`config.mk`:
```
export PLATFORM = ihp-sg13g2
export DESIGN_NAME = rv32_muldiv_flat
export DESIGN_NICKNAME = d
export VERILOG_FILES = /design/src/rtl/rv32_muldiv_if.sv /design/src/rtl/rv32_muldiv.sv /design/src/flat_wrapper.sv
export SDC_FILE = /design/constraint.sdc
export NUM_CORES = 1
export LEC_CHECK = 0
export ABC_AREA = 1
export BUFFER_PORTS_ARGS = -buffer_cell sg13g2_buf_1
export CAP_MARGIN = 20
export CORE_ASPECT_RATIO = 1.25
export CORE_MARGIN = 30
export CORE_UTILIZATION = 40
export DETAILED_ROUTE_END_ITERATION = 8
export PLACE_DENSITY_LB_ADDON = 0.05
export SYNTH_ARGS = -nofsm -noshare
export SYNTH_HDL_FRONTEND = slang
export SYNTH_SLANG_ARGS = --single-unit
```
`constraint.sdc`:
```
create_clock -name clk -period 6 [get_ports clk]
set_clock_uncertainty 0.1 [all_clocks]
set_input_delay 0.6 -clock clk [delete_from_list [all_inputs] [get_ports clk]]
set_output_delay 0.6 -clock clk [all_outputs]
set_load 0.02 [all_outputs]
```
`src/rtl/rv32_muldiv_if.sv`:
```
// Request/result bundle between the RV32I core and the iterative mul/div unit.
// The core drives the request and result_ready; the unit drives handshake status and rd.
interface rv32_muldiv_if;
  logic        op_valid;
  logic        op_ready;
  logic [2:0]  op_funct3;
  logic [31:0] op_rs1;
  logic [31:0] op_rs2;
  logic        flush;
  logic        result_valid;
  logic        result_ready;
  logic [31:0] result;
  logic        result_illegal;
  logic        busy;

  modport master (
    output op_valid, op_funct3, op_rs1, op_rs2, flush, result_ready,
    input  op_ready, result_valid, result, result_illegal, busy
  );

  modport slave (
    input  op_valid, op_funct3, op_rs1, op_rs2, flush, result_ready,
    output op_ready, result_valid, result, result_illegal, busy
  );
endinterface

```
`src/rtl/rv32_muldiv.sv`:
```
// Iterative RV32M unit: 32/BITS_PER_CYCLE iterations plus the accept cycle; div-by-zero, overflow and disabled ops finish in one.
// Backpressure: the result is held in DONE until result_ready; op_ready is low from accept until the DONE handshake.
module rv32_muldiv #(
  parameter bit ENABLE_MUL     = 1'b1,
  parameter bit ENABLE_DIV     = 1'b1,
  parameter int BITS_PER_CYCLE = 1
) (
  input  logic      clk,
  input  logic      reset,
  rv32_muldiv_if.slave md
);
  localparam int         N        = 32 / BITS_PER_CYCLE;
  localparam logic [4:0] CNT_INIT = 5'(N - 1);

  typedef enum logic [1:0] {IDLE, CALC, DONE} state_t;
  state_t state_q, state_d;

  logic [31:0] hi_q, lo_q, opnd_q, res_q;
  logic [4:0]  cnt_q;
  logic [2:0]  f3_q;
  logic        neg_res_q, neg_rem_q, ill_q;

  logic        accept, is_div, enabled, s1, s2, a_neg, b_neg, div0, ovf, special;
  logic [31:0] a_mag, b_mag, spec_res;
  logic [31:0] h_nx, l_nx, q_s, r_s, fin_res;
  logic [32:0] sum, trial;
  logic [63:0] prod, prod_s;

  assign accept = md.op_valid && (state_q == IDLE) && !md.flush;

  // Operand prep and one-cycle special cases, evaluated on the incoming request
  always_comb begin
    is_div   = md.op_funct3[2];
    enabled  = is_div ? ENABLE_DIV : ENABLE_MUL;
    s1       = (md.op_funct3 == 3'b001) || (md.op_funct3 == 3'b010) ||
               (md.op_funct3 == 3'b100) || (md.op_funct3 == 3'b110);
    s2       = (md.op_funct3 == 3'b001) || (md.op_funct3 == 3'b100) ||
               (md.op_funct3 == 3'b110);
    a_neg    = s1 && md.op_rs1[31];
    b_neg    = s2 && md.op_rs2[31];
    a_mag    = a_neg ? -md.op_rs1 : md.op_rs1;
    b_mag    = b_neg ? -md.op_rs2 : md.op_rs2;
    div0     = is_div && (md.op_rs2 == 32'd0);
    ovf      = is_div && !md.op_funct3[0] &&
               (md.op_rs1 == 32'h8000_0000) && (md.op_rs2 == 32'hFFFF_FFFF);
    special  = !enabled || div0 || ovf;
    spec_res = 32'd0;
    if (enabled && div0)
      spec_res = md.op_funct3[1] ? md.op_rs1 : 32'hFFFF_FFFF;
    else if (enabled && ovf)
      spec_res = md.op_funct3[1] ? 32'd0 : 32'h8000_0000;
  end

  // hi/lo hold accumulator/multiplier for multiply, remainder/quotient for divide
  always_comb begin
    h_nx  = hi_q;
    l_nx  = lo_q;
    sum   = '0;
    trial = '0;
    for (int i = 0; i < BITS_PER_CYCLE; i++) begin
      if (f3_q[2]) begin
        trial = {h_nx, l_nx[31]};
        l_nx  = {l_nx[30:0], 1'b0};
        if (trial >= {1'b0, opnd_q}) begin
          h_nx    = 32'(trial - {1'b0, opnd_q});
          l_nx[0] = 1'b1;
        end else begin
          h_nx = trial[31:0];
        end
      end else begin
        sum  = {1'b0, h_nx} + (l_nx[0] ? {1'b0, opnd_q} : 33'd0);
        h_nx = sum[32:1];
        l_nx = {sum[0], l_nx[31:1]};
      end
    end
    prod    = {h_nx, l_nx};
    prod_s  = neg_res_q ? -prod : prod;
    q_s     = neg_res_q ? -l_nx : l_nx;
    r_s     = neg_rem_q ? -h_nx : h_nx;
    fin_res = f3_q[2] ? (f3_q[1] ? r_s : q_s)
                      : ((f3_q[1:0] == 2'b00) ? prod_s[31:0] : prod_s[63:32]);
  end

  always_comb begin
    state_d = state_q;
    case (state_q)
      IDLE:    if (accept) state_d = special ? DONE : CALC;
      CALC:    if (cnt_q == 5'd0) state_d = DONE;
      DONE:    if (md.result_ready) state_d = IDLE;
      default: state_d = IDLE;
    endcase
    if (md.flush) state_d = IDLE;
  end

  always_ff @(posedge clk or posedge reset) begin
    if (reset) state_q <= IDLE;
    else       state_q <= state_d;
  end

  always_ff @(posedge clk or posedge reset) begin
    if (reset) begin
      hi_q      <= '0;
      lo_q      <= '0;
      opnd_q    <= '0;
      res_q     <= '0;
      cnt_q     <= '0;
      f3_q      <= '0;
      neg_res_q <= 1'b0;
      neg_rem_q <= 1'b0;
      ill_q     <= 1'b0;
    end else if (accept) begin
      f3_q      <= md.op_funct3;
      hi_q      <= '0;
      lo_q      <= a_mag;
      opnd_q    <= b_mag;
      neg_res_q <= a_neg ^ b_neg;
      neg_rem_q <= a_neg;
      cnt_q     <= CNT_INIT;
      res_q     <= spec_res;
      ill_q     <= !enabled;
    end else if (state_q == CALC && !md.flush) begin
      hi_q <= h_nx;
      lo_q <= l_nx;
      if (cnt_q == 5'd0) res_q <= fin_res;
      else               cnt_q <= cnt_q - 5'd1;
    end
  end

  assign md.op_ready       = (state_q == IDLE);
  assign md.busy           = (state_q != IDLE);
  assign md.result_valid   = (state_q == DONE);
  assign md.result         = (state_q == DONE) ? res_q : 32'd0;
  assign md.result_illegal = (state_q == DONE) && ill_q;
endmodule

```
`src/flat_wrapper.sv`:
```
// flat-port wrapper written by rule: the top's interface ports become plain ports
module rv32_muldiv_flat 
#(
  parameter bit ENABLE_MUL     = 1'b1,
  parameter bit ENABLE_DIV     = 1'b1,
  parameter int BITS_PER_CYCLE = 1
)
  (clk, reset, md_op_valid, md_op_funct3, md_op_rs1, md_op_rs2, md_flush, md_result_ready, md_op_ready, md_result_valid, md_result, md_result_illegal, md_busy);
  rv32_muldiv_if md_i ();
  input  logic clk;
  input  logic reset;
  input wire logic [$bits(md_i.op_valid)-1:0] md_op_valid;
  input wire logic [$bits(md_i.op_funct3)-1:0] md_op_funct3;
  input wire logic [$bits(md_i.op_rs1)-1:0] md_op_rs1;
  input wire logic [$bits(md_i.op_rs2)-1:0] md_op_rs2;
  input wire logic [$bits(md_i.flush)-1:0] md_flush;
  input wire logic [$bits(md_i.result_ready)-1:0] md_result_ready;
  output wire logic [$bits(md_i.op_ready)-1:0] md_op_ready;
  output wire logic [$bits(md_i.result_valid)-1:0] md_result_valid;
  output wire logic [$bits(md_i.result)-1:0] md_result;
  output wire logic [$bits(md_i.result_illegal)-1:0] md_result_illegal;
  output wire logic [$bits(md_i.busy)-1:0] md_busy;
  assign md_i.op_valid = md_op_valid;
  assign md_i.op_funct3 = md_op_funct3;
  assign md_i.op_rs1 = md_op_rs1;
  assign md_i.op_rs2 = md_op_rs2;
  assign md_i.flush = md_flush;
  assign md_i.result_ready = md_result_ready;
  assign md_op_ready = md_i.op_ready;
  assign md_result_valid = md_i.result_valid;
  assign md_result = md_i.result;
  assign md_result_illegal = md_i.result_illegal;
  assign md_busy = md_i.busy;
  rv32_muldiv #(.ENABLE_MUL(ENABLE_MUL), .ENABLE_DIV(ENABLE_DIV), .BITS_PER_CYCLE(BITS_PER_CYCLE)) u_core (.clk(clk), .reset(reset), .md(md_i));
endmodule
```
==> out/summary.json, run 1 <==
{
  "placed_design": {
    "detailed_place.area_um2": 27600,
    "dp.final_hpwl_um": 61800,
    "placed_cells_incl_taps": 2596,
    "placement.io_buffers": 106,
    "gpl.final_weighted_congestion": 0.536
  },
  "clock_network": {
    "ctsHtreeMaxLevel": 5,
    "clockRootBuffer": "sg13g2_buf_16",
    "cts.sink_count": 140,
    "clock_latency_on_the_worst_skew_pair_ns": 0.30,
    "postCtsSetupRepairBufs": 0,
    "clkSlewWorstSetupHoldPaths_ns": 0.02,
    "numCtsBuffers": 49,
    "cts_hold_buf": 0,
    "cts_tree": "done",
    "cts_max_path_buffers": 3,
    "post_cts_resize_count": 0
  },
  "die": {
    "tap_cells": 0,
    "placementRows": 77,
    "floorplan.core_area_um2": 68200,
    "floorplan.initialDensity": 0.404,
    "fp.dieH_um": 353,
    "die_area_um2": 104000,
    "dieWidth_um": 295,
    "boundaryPins": 108
  },
  "route": {
    "drc": 0,
    "vias": 16219,
    "drt-initial-drc-count": 1005,
    "dr.pass1.iters": 5,
    "route.antenna.remaining_nets": 0,
    "via_per_inst": 6.10,
    "wl_um": 74300,
    "wire_per_inst_um": 28.0
  },
  "logic_synthesis": {
    "synth.yosys.seq_area_share": 0.249,
    "synth_simple_gate_area_share": 0.361,
    "syn_area_um2": 27600,
    "combinational_family_with_the_most_area_after_synthesis": "simple AND/OR/NAND/NOR gates",
    "syn_area_per_cell_um2": 11.1,
    "ys_ff_latch": 140,
    "synth_compound_area_frac": 0.184,
    "synth_nets": 2559,
    "syn-instance-count": 2487,
    "synth_mux_area_frac": 0,
    "post-synth-top-area-cell": "sg13g2_dfrbpq_1",
    "synthXorXnorAreaFrac": 0.0680,
    "yosys-top-cells-area": "sg13g2_dfrbpq_1, sg13g2_nand2_1, sg13g2_a21oi_1, sg13g2_o21ai_1, sg13g2_nor2_1",
    "number_of_different_library_cells_in_the_post_synthesis_netlist": 36,
    "synth.top_cell.area_share": 0.249,
    "synth_warn": 1
  },
  "global_routing": {
    "grt_pass1_wl_um": 112000,
    "groute.layer.metal2.usage": 0.222,
    "grtUsagemetal3": 0.148,
    "grt_antenna_before_repair": 0,
    "grt_use_metal4": 0.00926,
    "globalRoute.totalOverflow": 0,
    "groute.usage.overall": 0.0929,
    "grt_max_degree": 17,
    "top_usage_layer": "Metal2",
    "number_of_global_route_vias_before_repair": 16202
  },
  "sta": {
    "hold_viol_final": 0,
    "fanout_violations": 1,
    "max_frequency_mhz": 218,
    "final_critical_delay_including_setup_and_external_delays_ns": 4.59,
    "timing.final.max_slew_violations": 0,
    "final.hold.worst_slack_ns": 0.193,
    "fin_crit_sh": 0.766,
    "slew_headroom": 0.702,
    "grt_setup_unrepaired": "false",
    "timing.setup.tns_ns": 0,
    "setup-violations-final": 0,
    "worst-slew-pin-transition_ns": 0.747
  },
  "layout": {
    "fin_area_um2": 29900,
    "layout-drive-gt1-share": 0.0873,
    "layout.cells.non_filler": 2657,
    "num_antenna_cells": 0,
    "syn_to_final_growth_pct": 8.40,
    "nets": 2719
  },
  "power_and_ir_drop": {
    "power.ir.vdd_worst_mv": 3.85,
    "p_per_area_nw_per_um2": 198,
    "total_leakage_power_nw": 2500,
    "finalPower_mw": 5.91
  },
  "worst_setup_path": {
    "timing_worst_setup_path_type": "reg -> reg",
    "path_common_cell": "sg13g2_nand2_2",
    "cp.arrival_ns": 4.66,
    "critPathRequiredTime_ns": 6.07,
    "critical_path.max_stage_delay_ns": 0.30,
    "maximum_net_fanout_on_the_critical_path": 7,
    "ff2ff_setup_slack_ns": 1.41,
    "critical_path.endpoint_type": "flip-flop",
    "setup.worst_path.start_class": "flip-flop",
    "crit_slowest_cell": "sg13g2_nand3_1"
  },
  "run_status": {
    "outcome": "finished with violations",
    "violations": "max-fanout violations"
  },
  "hold_path": {
    "worst_hold_path_type": "reg -> reg"
  },
  "run": {
    "drv_cap": 0
  }
}
==> cells by family after synthesis <==
| logic type | Yosys count |
|---|---|
| AND/OR/NAND/NOR | 1179 |
| XOR/XNOR | 129 |
| buffers and inverters | 494 |
| other | 1 |
| AO/OA/AOI/OAI | 544 |
| flip-flops | 140 |
==> cell usage after synthesis (all sizes together) <==
cell type / n
and2: 7
nand3b: 15
nand4: 14
a221oi: 2
nor2: 326
a21oi: 262
o21ai: 247
xor2: 26
or2: 1
a22oi: 26
nor2b: 69
nand2b: 42
nand3: 157
dfrbpq: 140
nor3: 55
xnor2: 103
tielo: 1
nand2: 481
inv: 329
a21o: 7
and3: 6
nor4: 6
buf: 165
==> metrics by stage <==
stage | worst slack [ns] | util
final | 1.41 | 0.438
after global routing | 0.858 | 0.438
after CTS | 1.34 | 0.438
after detailed placement | 1.10 | 0.405
after global placement | 1.11 | 0.405
after floorplan | 2.44 | -
==> placed cells by master, fill, tap and decap left out <==
cell type,netlist,routed
sg13g2_inv_4,3,3
sg13g2_nand3_1,157,157
sg13g2_nor2_1,286,286
sg13g2_tielo,1,1
sg13g2_buf_1,100,274
sg13g2_nor2_2,40,40
sg13g2_nor4_1,4,4
sg13g2_inv_2,24,24
sg13g2_nand2b_1,37,37
sg13g2_nand2_1,402,402
sg13g2_a21o_1,7,7
sg13g2_nor3_1,45,45
sg13g2_a21oi_2,8,8
sg13g2_nor2b_1,57,57
sg13g2_nand4_1,14,14
sg13g2_a22oi_1,26,26
sg13g2_nor4_2,2,2
sg13g2_nand3b_1,15,15
sg13g2_dfrbpq_1,140,140
sg13g2_a21oi_1,254,254
sg13g2_buf_16,7,49
sg13g2_nor3_2,10,10
sg13g2_nand2b_2,5,5
sg13g2_and2_1,7,7
sg13g2_inv_1,302,314
sg13g2_nor2b_2,12,12
sg13g2_nand2_2,79,79
sg13g2_xnor2_1,103,103
sg13g2_and3_1,6,6
sg13g2_a221oi_1,2,2
sg13g2_o21ai_1,247,247
sg13g2_or2_1,1,1
sg13g2_xor2_1,26,26
==> where the power goes <==
group | internal, mW | switching, mW
Sequential | 1.63 | 0.143
Clock | 1.19 | 0.440
Combinational | 0.843 | 1.66
Total | 3.66 | 2.25
==> cell type report <==
class                           count  area, µm²
Fill cell                        4544      38300
Multi-Input combinational cell   1852      16900
Sequential cell                   140       6860
Clock buffer                       49       2220
Timing Repair Buffer              274       1990
Inverter                          329       1850
Clock inverter                     12       65.3
Tie cell                            1       7.26
==> routing by layer <==
metal	wire, µm	up-vias
Metal1	-	8350
Metal2	37400	7435
Metal3	32400	424
Metal4	4450	10
Metal5	34	-
==> registers in the layout, summed over array words and instances, names as in the netlist <==
signal and cells:
u_core.f3_q 3, u_core.hi_q 32, u_core.res_q 32, u_core.state_q 2
u_core.opnd_q 32, u_core.cnt_q 5, u_core.lo_q 32, u_core.neg_rem_q 1
u_core.neg_res_q 1
==> worst paths after layout <==
kind / start / cells past startpoint / endpoint
setup / recovery: u_core.opnd_q[0]$_DFFE_PP0P_ / 43 / u_core.res_q[3]$_DFFE_PP0P_
hold / removal: u_core.hi_q[20]$_DFFE_PP0P_ / 2 / u_core.hi_q[20]$_DFFE_PP0P_
setup reg to reg: u_core.opnd_q[0]$_DFFE_PP0P_ / 43 / u_core.res_q[3]$_DFFE_PP0P_
hold reg to reg: u_core.hi_q[20]$_DFFE_PP0P_ / 2 / u_core.hi_q[20]$_DFFE_PP0P_
max in group asynchronous: reset / 8 / u_core.lo_q[1]$_DFFE_PP0P_
min in group asynchronous: reset / 2 / u_core.res_q[24]$_DFFE_PP0P_
==> worst max-delay path: cells and delay by family, from the launching register on <==
family / cells / cell delay (ns)
buffers and inverters: 3 / 0.48
XOR/XNOR: 1 / 0.11
AO/OA/AOI/OAI: 5 / 0.51
flip-flops: 1 / 0.23
AND/OR/NAND/NOR: 34 / 3.03
Power figures use the tool's default switching activity.
==> run 2, diff against run 1 <==
==> constraint.sdc (replaced) <==
create_clock -name clk -period 4.5 [get_ports clk]
set_clock_uncertainty 0.1 [all_clocks]
set_input_delay 0.45 -clock clk [delete_from_list [all_inputs] [get_ports clk]]
set_output_delay 0.45 -clock clk [all_outputs]
set_load 0.02 [all_outputs]
==> out/summary.json, run 2 (synthesis results as in run 1) <==
{
  "die": {
    "boundaryPins": {"value": 108, "change": "unchanged"},
    "floorplan.initialDensity": {"value": 0.404, "change": "unchanged"},
    "fp.dieH": {"value": 353, "unit": "µm", "change": "unchanged"},
    "floorplan.core_area": {"value": 68200, "unit": "µm²", "change": "unchanged"},
    "placementRows": {"value": 77, "change": "unchanged"},
    "die_area": {"value": 104000, "unit": "µm²", "change": "unchanged"},
    "tap_cells": {"value": 0, "change": "unchanged"},
    "dieWidth": {"value": 295, "unit": "µm", "change": "unchanged"}
  },
  "power_and_ir_drop": {
    "power.ir.vdd_worst": {"value": 7.06, "unit": "mV", "change": "+83%"},
    "finalPower": {"value": 8.06, "unit": "mW", "change": "+36%"},
    "total_leakage_power": {"value": 2450, "unit": "nW", "change": "-1.8%"},
    "p_per_area": {"value": 263, "unit": "nW/µm²", "change": "+33%"}
  },
  "worst_setup_path": {
    "setup.worst_path.start_class": "flip-flop",
    "critical_path.max_stage_delay": {"value": 0.19, "unit": "ns", "change": "-0.11 ns"},
    "cp.arrival": {"value": 4.25, "unit": "ns", "change": "-0.41 ns"},
    "critical_path.endpoint_type": "flip-flop",
    "critPathRequiredTime": {"value": 4.57, "unit": "ns", "change": "-1.50 ns"},
    "ff2ff_setup_slack": {"value": 0.31, "unit": "ns", "change": "-1.09 ns"},
    "path_common_cell": "sg13g2_nand2_2",
    "timing_worst_setup_path_type": "reg -> reg",
    "crit_slowest_cell": "sg13g2_nand3_1",
    "cpLargestDelayFamily": "simple AND/OR/NAND/NOR gates",
    "path_buf_inv": {"value": 6, "change": "+3"},
    "maximum_net_fanout_on_the_critical_path": {"value": 7, "change": "unchanged"}
  },
  "route": {
    "dr.pass1.iters": {"value": 4, "change": "-1"},
    "metal2Wirelength": {"value": 37500, "unit": "µm", "change": "+0.30%"},
    "route.antenna.remaining_nets": {"value": 0, "change": "unchanged"},
    "via_per_inst": {"value": 6.03, "change": "-1.2%"},
    "metal4WireLength": {"value": 4020, "unit": "µm", "change": "-9.7%"},
    "wl": {"value": 73800, "unit": "µm", "change": "-0.60%"},
    "drt-initial-drc-count": {"value": 885, "change": "-12%"},
    "metal3RoutedLength": {"value": 32300, "unit": "µm", "change": "-0.28%"},
    "wire_per_inst": {"value": 27.0, "unit": "µm", "change": "-3.5%"},
    "drc": {"value": 0, "change": "unchanged"},
    "vias": {"value": 16514, "change": "+1.8%"}
  },
  "global_routing": {
    "globalRoute.totalOverflow": {"value": 0, "change": "unchanged"},
    "groute.usage.overall": {"value": 0.0919, "change": "-0.00105"},
    "grt_antenna_before_repair": {"value": 1, "change": "+1"},
    "grt_max_degree": {"value": 17, "change": "unchanged"},
    "number_of_global_route_vias_before_repair": {"value": 16305, "change": "+0.64%"},
    "grt_pass1_wl": {"value": 111000, "unit": "µm", "change": "-0.95%"}
  },
  "sta": {
    "fin_crit_sh": {"value": 0.931, "change": "+0.165"},
    "setup-violations-final": {"value": 0, "change": "unchanged"},
    "max_frequency": {"value": 239, "unit": "MHz", "change": "+9.7%"},
    "worst-slew-pin-transition": {"value": 0.750, "unit": "ns", "change": "+0.00308 ns"},
    "timing.final.max_slew_violations": {"value": 0, "change": "unchanged"},
    "grt_setup_unrepaired": "true",
    "slew_headroom": {"value": 0.701, "change": "-0.00123"},
    "hold_viol_final": {"value": 0, "change": "unchanged"},
    "fanout_violations": {"value": 1, "change": "unchanged"},
    "timing.setup.tns": {"value": 0, "unit": "ns", "change": "unchanged"},
    "final_critical_delay_including_setup_and_external_delays": {"value": 4.19, "unit": "ns", "change": "-0.405 ns"}
  },
  "clock_network": {
    "ctsHtreeMaxLevel": {"value": 5, "change": "unchanged"},
    "clkSlewWorstSetupHoldPaths": {"value": 0.02, "unit": "ns", "change": "about the same"},
    "clockRootBuffer": "sg13g2_buf_16",
    "numCtsBuffers": {"value": 49, "change": "unchanged"},
    "clock_latency_on_the_worst_skew_pair": {"value": 0.30, "unit": "ns", "change": "about the same"},
    "cts.sink_count": {"value": 140, "change": "unchanged"},
    "cts_max_path_buffers": {"value": 3, "change": "unchanged"},
    "cts_tree": "done"
  },
  "layout": {
    "syn_to_final_growth_pct": 11.1,
    "commonest_non_fill_non_tap_cells_in_the_layout": "sg13g2_nand2_1, sg13g2_buf_1, sg13g2_inv_1",
    "finalCoreUtilization": {"value": 0.449, "change": "+0.0110"},
    "mostFrequentLayoutCell": "sg13g2_nand2_1",
    "layout-drive-gt1-share": {"value": 0.0957, "change": "+0.00837"},
    "num_antenna_cells": {"value": 0, "change": "unchanged"},
    "num-fill-cells": {"value": 4542, "change": "-0.044%"},
    "nets": {"value": 2800, "change": "+3.0%"}
  },
  "run_status": {
    "outcome": "finished with violations",
    "violations": "max-fanout violations"
  },
  "hold_path": {
    "worst_hold_path_type": "reg -> reg"
  },
  "placed_design": {
    "placement.io_buffers": {"value": 106, "change": "unchanged"},
    "dp.final_hpwl": {"value": 62100, "unit": "µm", "change": "+0.39%"},
    "gpl.final_weighted_congestion": {"value": 0.535, "change": "-0.21%"}
  },
  "run": {
    "drv_cap": {"value": 0, "change": "unchanged"}
  }
}
-- run 2: cell count changes in the layout (fill, tap and decap cells not counted), moves of 5 or more --
cell,before,now
sg13g2_buf_8,0,5
sg13g2_buf_1,274,328
sg13g2_buf_4,0,5
sg13g2_buf_2,0,17
-- run 2: cell type report --
type / count / area [µm²] / share of cell area
clock buffers: 49 / 2220 / 0.0726
clock inverters: 12 / 65.3 / 0.00213
inverters: 329 / 1850 / 0.0604
multi-input cells: 1852 / 16900 / 0.552
flip-flops and latches: 140 / 6860 / 0.224
tie cells: 1 / 7.26 / 0.000237
repair buffers: 355 / 2730 / 0.0890
-- run 2: power by group --
part           internal, mW  switching, mW
logic                  1.26           2.25
clock network          1.58          0.591
registers              2.17          0.196
-- run 2: path summary, 6_finish.rpt --
path | start | endpoint | depth (start not counted)
worst max-delay path | u_core.opnd_q[1]$_DFFE_PP0P_ | u_core.res_q[24]$_DFFE_PP0P_ | 48
worst min-delay path | u_core.hi_q[20]$_DFFE_PP0P_ | u_core.hi_q[20]$_DFFE_PP0P_ | 2
worst max register to register | u_core.opnd_q[1]$_DFFE_PP0P_ | u_core.res_q[24]$_DFFE_PP0P_ | 48
worst min register to register | u_core.hi_q[20]$_DFFE_PP0P_ | u_core.hi_q[20]$_DFFE_PP0P_ | 2
max in group asynchronous | reset | u_core.hi_q[0]$_DFFE_PP0P_ | 6
min in group asynchronous | reset | u_core.cnt_q[4]$_DFFE_PP0P_ | 2
-- run 2: routing by layer --
layer,track usage,up-vias,share of wire
Metal1,-,8520,-
Metal2,0.225,7569,0.51
Metal3,0.147,425,0.44
Metal4,0.00311,0,0.054
Metal5,0,-,0
-- run 2: worst register-to-register path, delay by kind of cell (launching register included) --
kind | cells | stage delay (ns)
compound gates | 3 | 0.33
buf+inv | 6 | 0.61
flops | 1 | 0.18
simple gates | 39 | 2.84
-- run 2: repair_timing --
action,in CTS,in global routing
setup endpoints to repair,0,21
setup buffers,0,3
hold buffers,0,0
resized for setup,0,4
-- run 2: stage by stage --
| stage | setup WS (ns) | hold WS [ns] | cells | cell area (µm²) |
|---|---|---|---|---|
| after floorplan | 1.05 | 0.168 | 2487 | 27600 |
| after global placement | 0.194 | 0.182 | 2674 | 28300 |
| after detailed placement | 0.158 | 0.189 | 2674 | 28300 |
| after CTS | 0.205 | 0.196 | 2735 | 30600 |
| after global routing | -0.0209 | 0.215 | 2738 | 30600 |
| final | 0.312 | 0.198 | 2738 | 30600 |
==> run 3, diff against run 2 <==
--- a/config.mk
+++ b/config.mk
@@ -5,12 +5,12 @@
 export SDC_FILE = /design/constraint.sdc
 export NUM_CORES = 1
 export LEC_CHECK = 0
-export ABC_AREA = 1
 export BUFFER_PORTS_ARGS = -buffer_cell sg13g2_buf_1
 export CAP_MARGIN = 20
 export CORE_ASPECT_RATIO = 1.25
 export CORE_MARGIN = 30
 export CORE_UTILIZATION = 40
+export CTS_CLUSTER_DIAMETER = 120
 export DETAILED_ROUTE_END_ITERATION = 8
 export PLACE_DENSITY_LB_ADDON = 0.05
 export SYNTH_ARGS = -nofsm -noshare
==> out/summary.json, run 3 <==
{
  "die": {
    "floorplan.initialDensity": {"value": 0.403, "change": "-0.00106"},
    "floorplan.core_area": {"value": 78900, "unit": "µm²", "change": "+16%"},
    "fp.dieH": {"value": 375, "unit": "µm", "change": "+6.2%"},
    "boundaryPins": {"value": 108, "change": "unchanged"},
    "die_area": {"value": 117000, "unit": "µm²", "change": "+12%"},
    "dieWidth": {"value": 312, "unit": "µm", "change": "+5.9%"},
    "placementRows": {"value": 83, "change": "+7.8%"},
    "tap_cells": {"value": 0, "change": "unchanged"}
  },
  "clock_network": {
    "cts_tree": "done",
    "ctsHtreeMaxLevel": {"value": 5, "change": "unchanged"},
    "post_cts_resize_count": {"value": 0, "change": "unchanged"},
    "cts_hold_buf": {"value": 0, "change": "unchanged"},
    "numCtsBuffers": {"value": 49, "change": "unchanged"},
    "cts.sink_count": {"value": 140, "change": "unchanged"},
    "clock_latency_on_the_worst_skew_pair": {"value": 0.30, "unit": "ns", "change": "about the same"},
    "postCtsSetupRepairBufs": {"value": 0, "change": "unchanged"},
    "clockRootBuffer": "sg13g2_buf_16",
    "cts_max_path_buffers": {"value": 3, "change": "unchanged"},
    "clkSlewWorstSetupHoldPaths": {"value": 0.02, "unit": "ns", "change": "about the same"}
  },
  "layout": {
    "nets": {"value": 2812, "change": "+0.43%"},
    "commonest_non_fill_non_tap_cells_in_the_layout": "sg13g2_buf_1, sg13g2_o21ai_1, sg13g2_nand2_1",
    "syn_to_final_growth_pct": 5.16,
    "layout.cells.non_filler": {"value": 2750, "change": "+0.44%"},
    "num_antenna_cells": {"value": 0, "change": "unchanged"},
    "layout-drive-gt1-share": {"value": 0.0342, "change": "-0.0615"},
    "mostFrequentLayoutCell": "sg13g2_buf_1"
  },
  "run": {
    "drv_cap": {"value": 0, "change": "unchanged"}
  },
  "route": {
    "via_per_inst": {"value": 7.02, "change": "+16%"},
    "route.antenna.remaining_nets": {"value": 0, "change": "unchanged"},
    "drt-initial-drc-count": {"value": 1441, "change": "+63%"},
    "wire_per_inst": {"value": 34.1, "unit": "µm", "change": "+26%"},
    "vias": {"value": 19301, "change": "+17%"},
    "wl": {"value": 93700, "unit": "µm", "change": "+27%"},
    "metal3RoutedLength": {"value": 42000, "unit": "µm", "change": "+30%"},
    "metal4WireLength": {"value": 5100, "unit": "µm", "change": "+27%"},
    "metal2Wirelength": {"value": 46600, "unit": "µm", "change": "+24%"},
    "drc": {"value": 0, "change": "unchanged"},
    "dr.pass1.iters": {"value": 5, "change": "+1"}
  },
  "placed_design": {
    "gpl.final_weighted_congestion": {"value": 0.523, "change": "-2.2%"},
    "placed_cells_incl_taps": {"value": 2689, "change": "+0.56%"},
    "dp.final_hpwl": {"value": 77800, "unit": "µm", "change": "+25%"},
    "placement.io_buffers": {"value": 106, "change": "unchanged"}
  },
  "logic_synthesis": {
    "synth.most_common_cell": "sg13g2_o21ai_1",
    "syn-instance-count": {"value": 2702, "change": "+8.6%"},
    "number_of_different_library_cells_in_the_post_synthesis_netlist": {"value": 40, "change": "+11%"},
    "post_synth_most_frequent_cells": "sg13g2_o21ai_1, sg13g2_nand2_1, sg13g2_buf_1, sg13g2_nor2_1, sg13g2_a21oi_1",
    "synth_nets": {"value": 2774, "change": "+8.4%"},
    "synth_warn": {"value": 1, "change": "unchanged"},
    "synth.top_cell.area_share": {"value": 0.216, "change": "-0.0333"},
    "syn_area_per_cell": {"value": 11.8, "unit": "µm²", "change": "+6.3%"},
    "synth.yosys.seq_area_share": {"value": 0.216, "change": "-0.0333"},
    "syn_area": {"value": 31800, "unit": "µm²", "change": "+15%"},
    "yosys-top-cells-area": "sg13g2_dfrbpq_1, sg13g2_o21ai_1, sg13g2_nand2_1, sg13g2_xnor2_1, sg13g2_buf_1",
    "ys_ff_latch": {"value": 140, "change": "unchanged"},
    "commonest_register_cell_after_synthesis": "sg13g2_dfrbpq_1",
    "post-synth-top-area-cell": "sg13g2_dfrbpq_1"
  },
  "sta": {
    "setup-violations-final": {"value": 0, "change": "unchanged"},
    "timing.final.max_slew_violations": {"value": 0, "change": "unchanged"},
    "worst-slew-pin-transition": {"value": 0.544, "unit": "ns", "change": "-0.206 ns"},
    "slew_headroom": {"value": 0.783, "change": "+0.0821"},
    "timing.setup.tns": {"value": 0, "unit": "ns", "change": "unchanged"},
    "grt_setup_unrepaired": "false",
    "max_frequency": {"value": 245, "unit": "MHz", "change": "+2.8%"},
    "fanout_violations": {"value": 1, "change": "unchanged"},
    "hold_viol_final": {"value": 0, "change": "unchanged"},
    "final_critical_delay_including_setup_and_external_delays": {"value": 4.07, "unit": "ns", "change": "-0.114 ns"},
    "final.hold.worst_slack": {"value": 0.190, "unit": "ns", "change": "-0.00709 ns"},
    "fin_crit_sh": {"value": 0.905, "change": "-0.0253"}
  },
  "worst_setup_path": {
    "setup.worst_path.start_class": "flip-flop",
    "maximum_net_fanout_on_the_critical_path": {"value": 8, "change": "+1"},
    "worstPathCellList": "buf_1 > nand2b_1 > a221oi_1 > o21ai_1 > a21o_2 > and3_2 > a21o_1 > buf_1 > nand2_1 > buf_1 > nand4_1 > a21oi_1 > nor4_1 > nor4_2 > nand2b_2 > nor2_1 > mux2_1 > nor2_1 > nor4_1 > a221oi_1",
    "critical_path.endpoint_type": "flip-flop",
    "critPathRequiredTime": {"value": 4.57, "unit": "ns", "change": "about the same"},
    "critical_path.max_stage_delay": {"value": 0.46, "unit": "ns", "change": "+0.27 ns"},
    "cpLargestDelayFamily": "simple AND/OR/NAND/NOR gates",
    "path_common_cell": "sg13g2_buf_1",
    "ff2ff_setup_slack": {"value": 0.43, "unit": "ns", "change": "+0.11 ns"},
    "timing_worst_setup_path_type": "reg -> reg",
    "path_buf_inv": {"value": 3, "change": "-3"},
    "crit_slowest_cell": "sg13g2_nor4_1",
    "cp.arrival": {"value": 4.14, "unit": "ns", "change": "-0.11 ns"}
  },
  "power_and_ir_drop": {
    "p_per_area": {"value": 309, "unit": "nW/µm²", "change": "+17%"},
    "total_leakage_power": {"value": 2960, "unit": "nW", "change": "+21%"},
    "power.ir.vdd_worst": {"value": 8.39, "unit": "mV", "change": "+19%"}
  },
  "global_routing": {
    "globalRoute.totalOverflow": {"value": 0, "change": "unchanged"},
    "groute.usage.overall": {"value": 0.103, "change": "+0.0108"},
    "grt_max_degree": {"value": 17, "change": "unchanged"},
    "grt_pass1_wl": {"value": 138000, "unit": "µm", "change": "+25%"},
    "number_of_global_route_vias_before_repair": {"value": 18641, "change": "+14%"},
    "grt_antenna_before_repair": {"value": 0, "change": "-1"}
  },
  "hold_path": {
    "worst_hold_path_type": "reg -> reg"
  },
  "run_status": {
    "violations": "max-fanout violations",
    "outcome": "finished with violations"
  }
}
## run 3: cell types whose count changed after synthesis, sizes merged, moves of 43 or more
cell / before / now
nand2b: 42 / 85
nand2: 481 / 310
o21ai: 247 / 334
and2: 7 / 88
a221oi: 2 / 73
a21oi: 262 / 167
buf: 165 / 389
nand3: 157 / 65
mux2: 0 / 70
xor2: 26 / 71
nor2: 326 / 212
inv: 329 / 108
## run 3: worst paths after layout
path	depth (start not counted)	startpoint	to
setup / recovery	20	u_core.hi_q[0]$_DFFE_PP0P_	u_core.res_q[27]$_DFFE_PP0P_
hold / removal	2	u_core.res_q[12]$_DFFE_PP0P_	u_core.res_q[12]$_DFFE_PP0P_
setup reg to reg	20	u_core.hi_q[0]$_DFFE_PP0P_	u_core.res_q[27]$_DFFE_PP0P_
hold reg to reg	2	u_core.res_q[12]$_DFFE_PP0P_	u_core.res_q[12]$_DFFE_PP0P_
max in group asynchronous	6	reset	u_core.opnd_q[24]$_DFFE_PP0P_
min in group asynchronous	2	reset	u_core.state_q[0]$_DFFE_PP0P_
## run 3: cell type report
type                    count  area, µm²
clock buffers              49       2220
inverters                 108        590
tie cells                   1       7.26
clock inverters            12       65.3
flip-flops and latches    140       6860
repair buffers            376       2750
multi-input cells        2064      21000
fillers                  5171      45500
## run 3: cells by family (layout without fill, tap and decap cells)
kind of cell           count (synthesis)  after routing  synth area share
buffers and inverters                497            545             0.125
AND/OR/NAND/NOR                     1109           1109             0.310
XOR/XNOR                             201            201            0.0917
flip-flops                           140            140             0.216
multiplexers                          70             70            0.0399
AO/OA/AOI/OAI                        684            684             0.217
other                                  1              1          0.000228
## run 3: routing by layer
layer / track usage / vias to the layer above / part of all wire
Metal1: - / 9337 / -
Metal2: 0.253 / 9243 / 0.50
Metal3: 0.164 / 715 / 0.45
Metal4: 0.00335 / 6 / 0.054
Metal5: 0 / - / 0.00052
## run 3: worst register-to-register path: stages, from the launching register on
cell and delay, ns:
sg13g2_dfrbpq_1 0.21, sg13g2_buf_1 0.13, sg13g2_nand2b_1 0.07, sg13g2_a221oi_1 0.14, sg13g2_o21ai_1 0.36, sg13g2_a21o_2 0.24
sg13g2_and3_2 0.17, sg13g2_a21o_1 0.23, sg13g2_buf_1 0.21, sg13g2_nand2_1 0.35, sg13g2_buf_1 0.22, sg13g2_nand4_1 0.08
sg13g2_a21oi_1 0.09, sg13g2_nor4_1 0.46, sg13g2_nor4_2 0.18, sg13g2_nand2b_2 0.08, sg13g2_nor2_1 0.05, sg13g2_mux2_1 0.15
sg13g2_nor2_1 0.04, sg13g2_nor4_1 0.25, sg13g2_a221oi_1 0.12
## run 3: stage by stage
stage / cell area [µm²] / setup slack (ns) / total power, mW / utilization
final: 33500 / 0.426 / 10.3 / 0.424
after CTS: 33500 / 0.458 / 10.3 / 0.424
after floorplan: 31800 / 1.14 / 6.83 / -
after global routing: 33500 / 0.0157 / 11.0 / 0.424
after global placement: 31200 / 0.289 / 8.03 / 0.395
after detailed placement: 31200 / 0.294 / 8.03 / 0.395
## run 3: report_power, final
group	switching, mW	internal, mW	total (mW)
sequential	0.371	2.26	2.63
clock	0.609	1.58	2.20
combinational	3.49	2.02	5.50
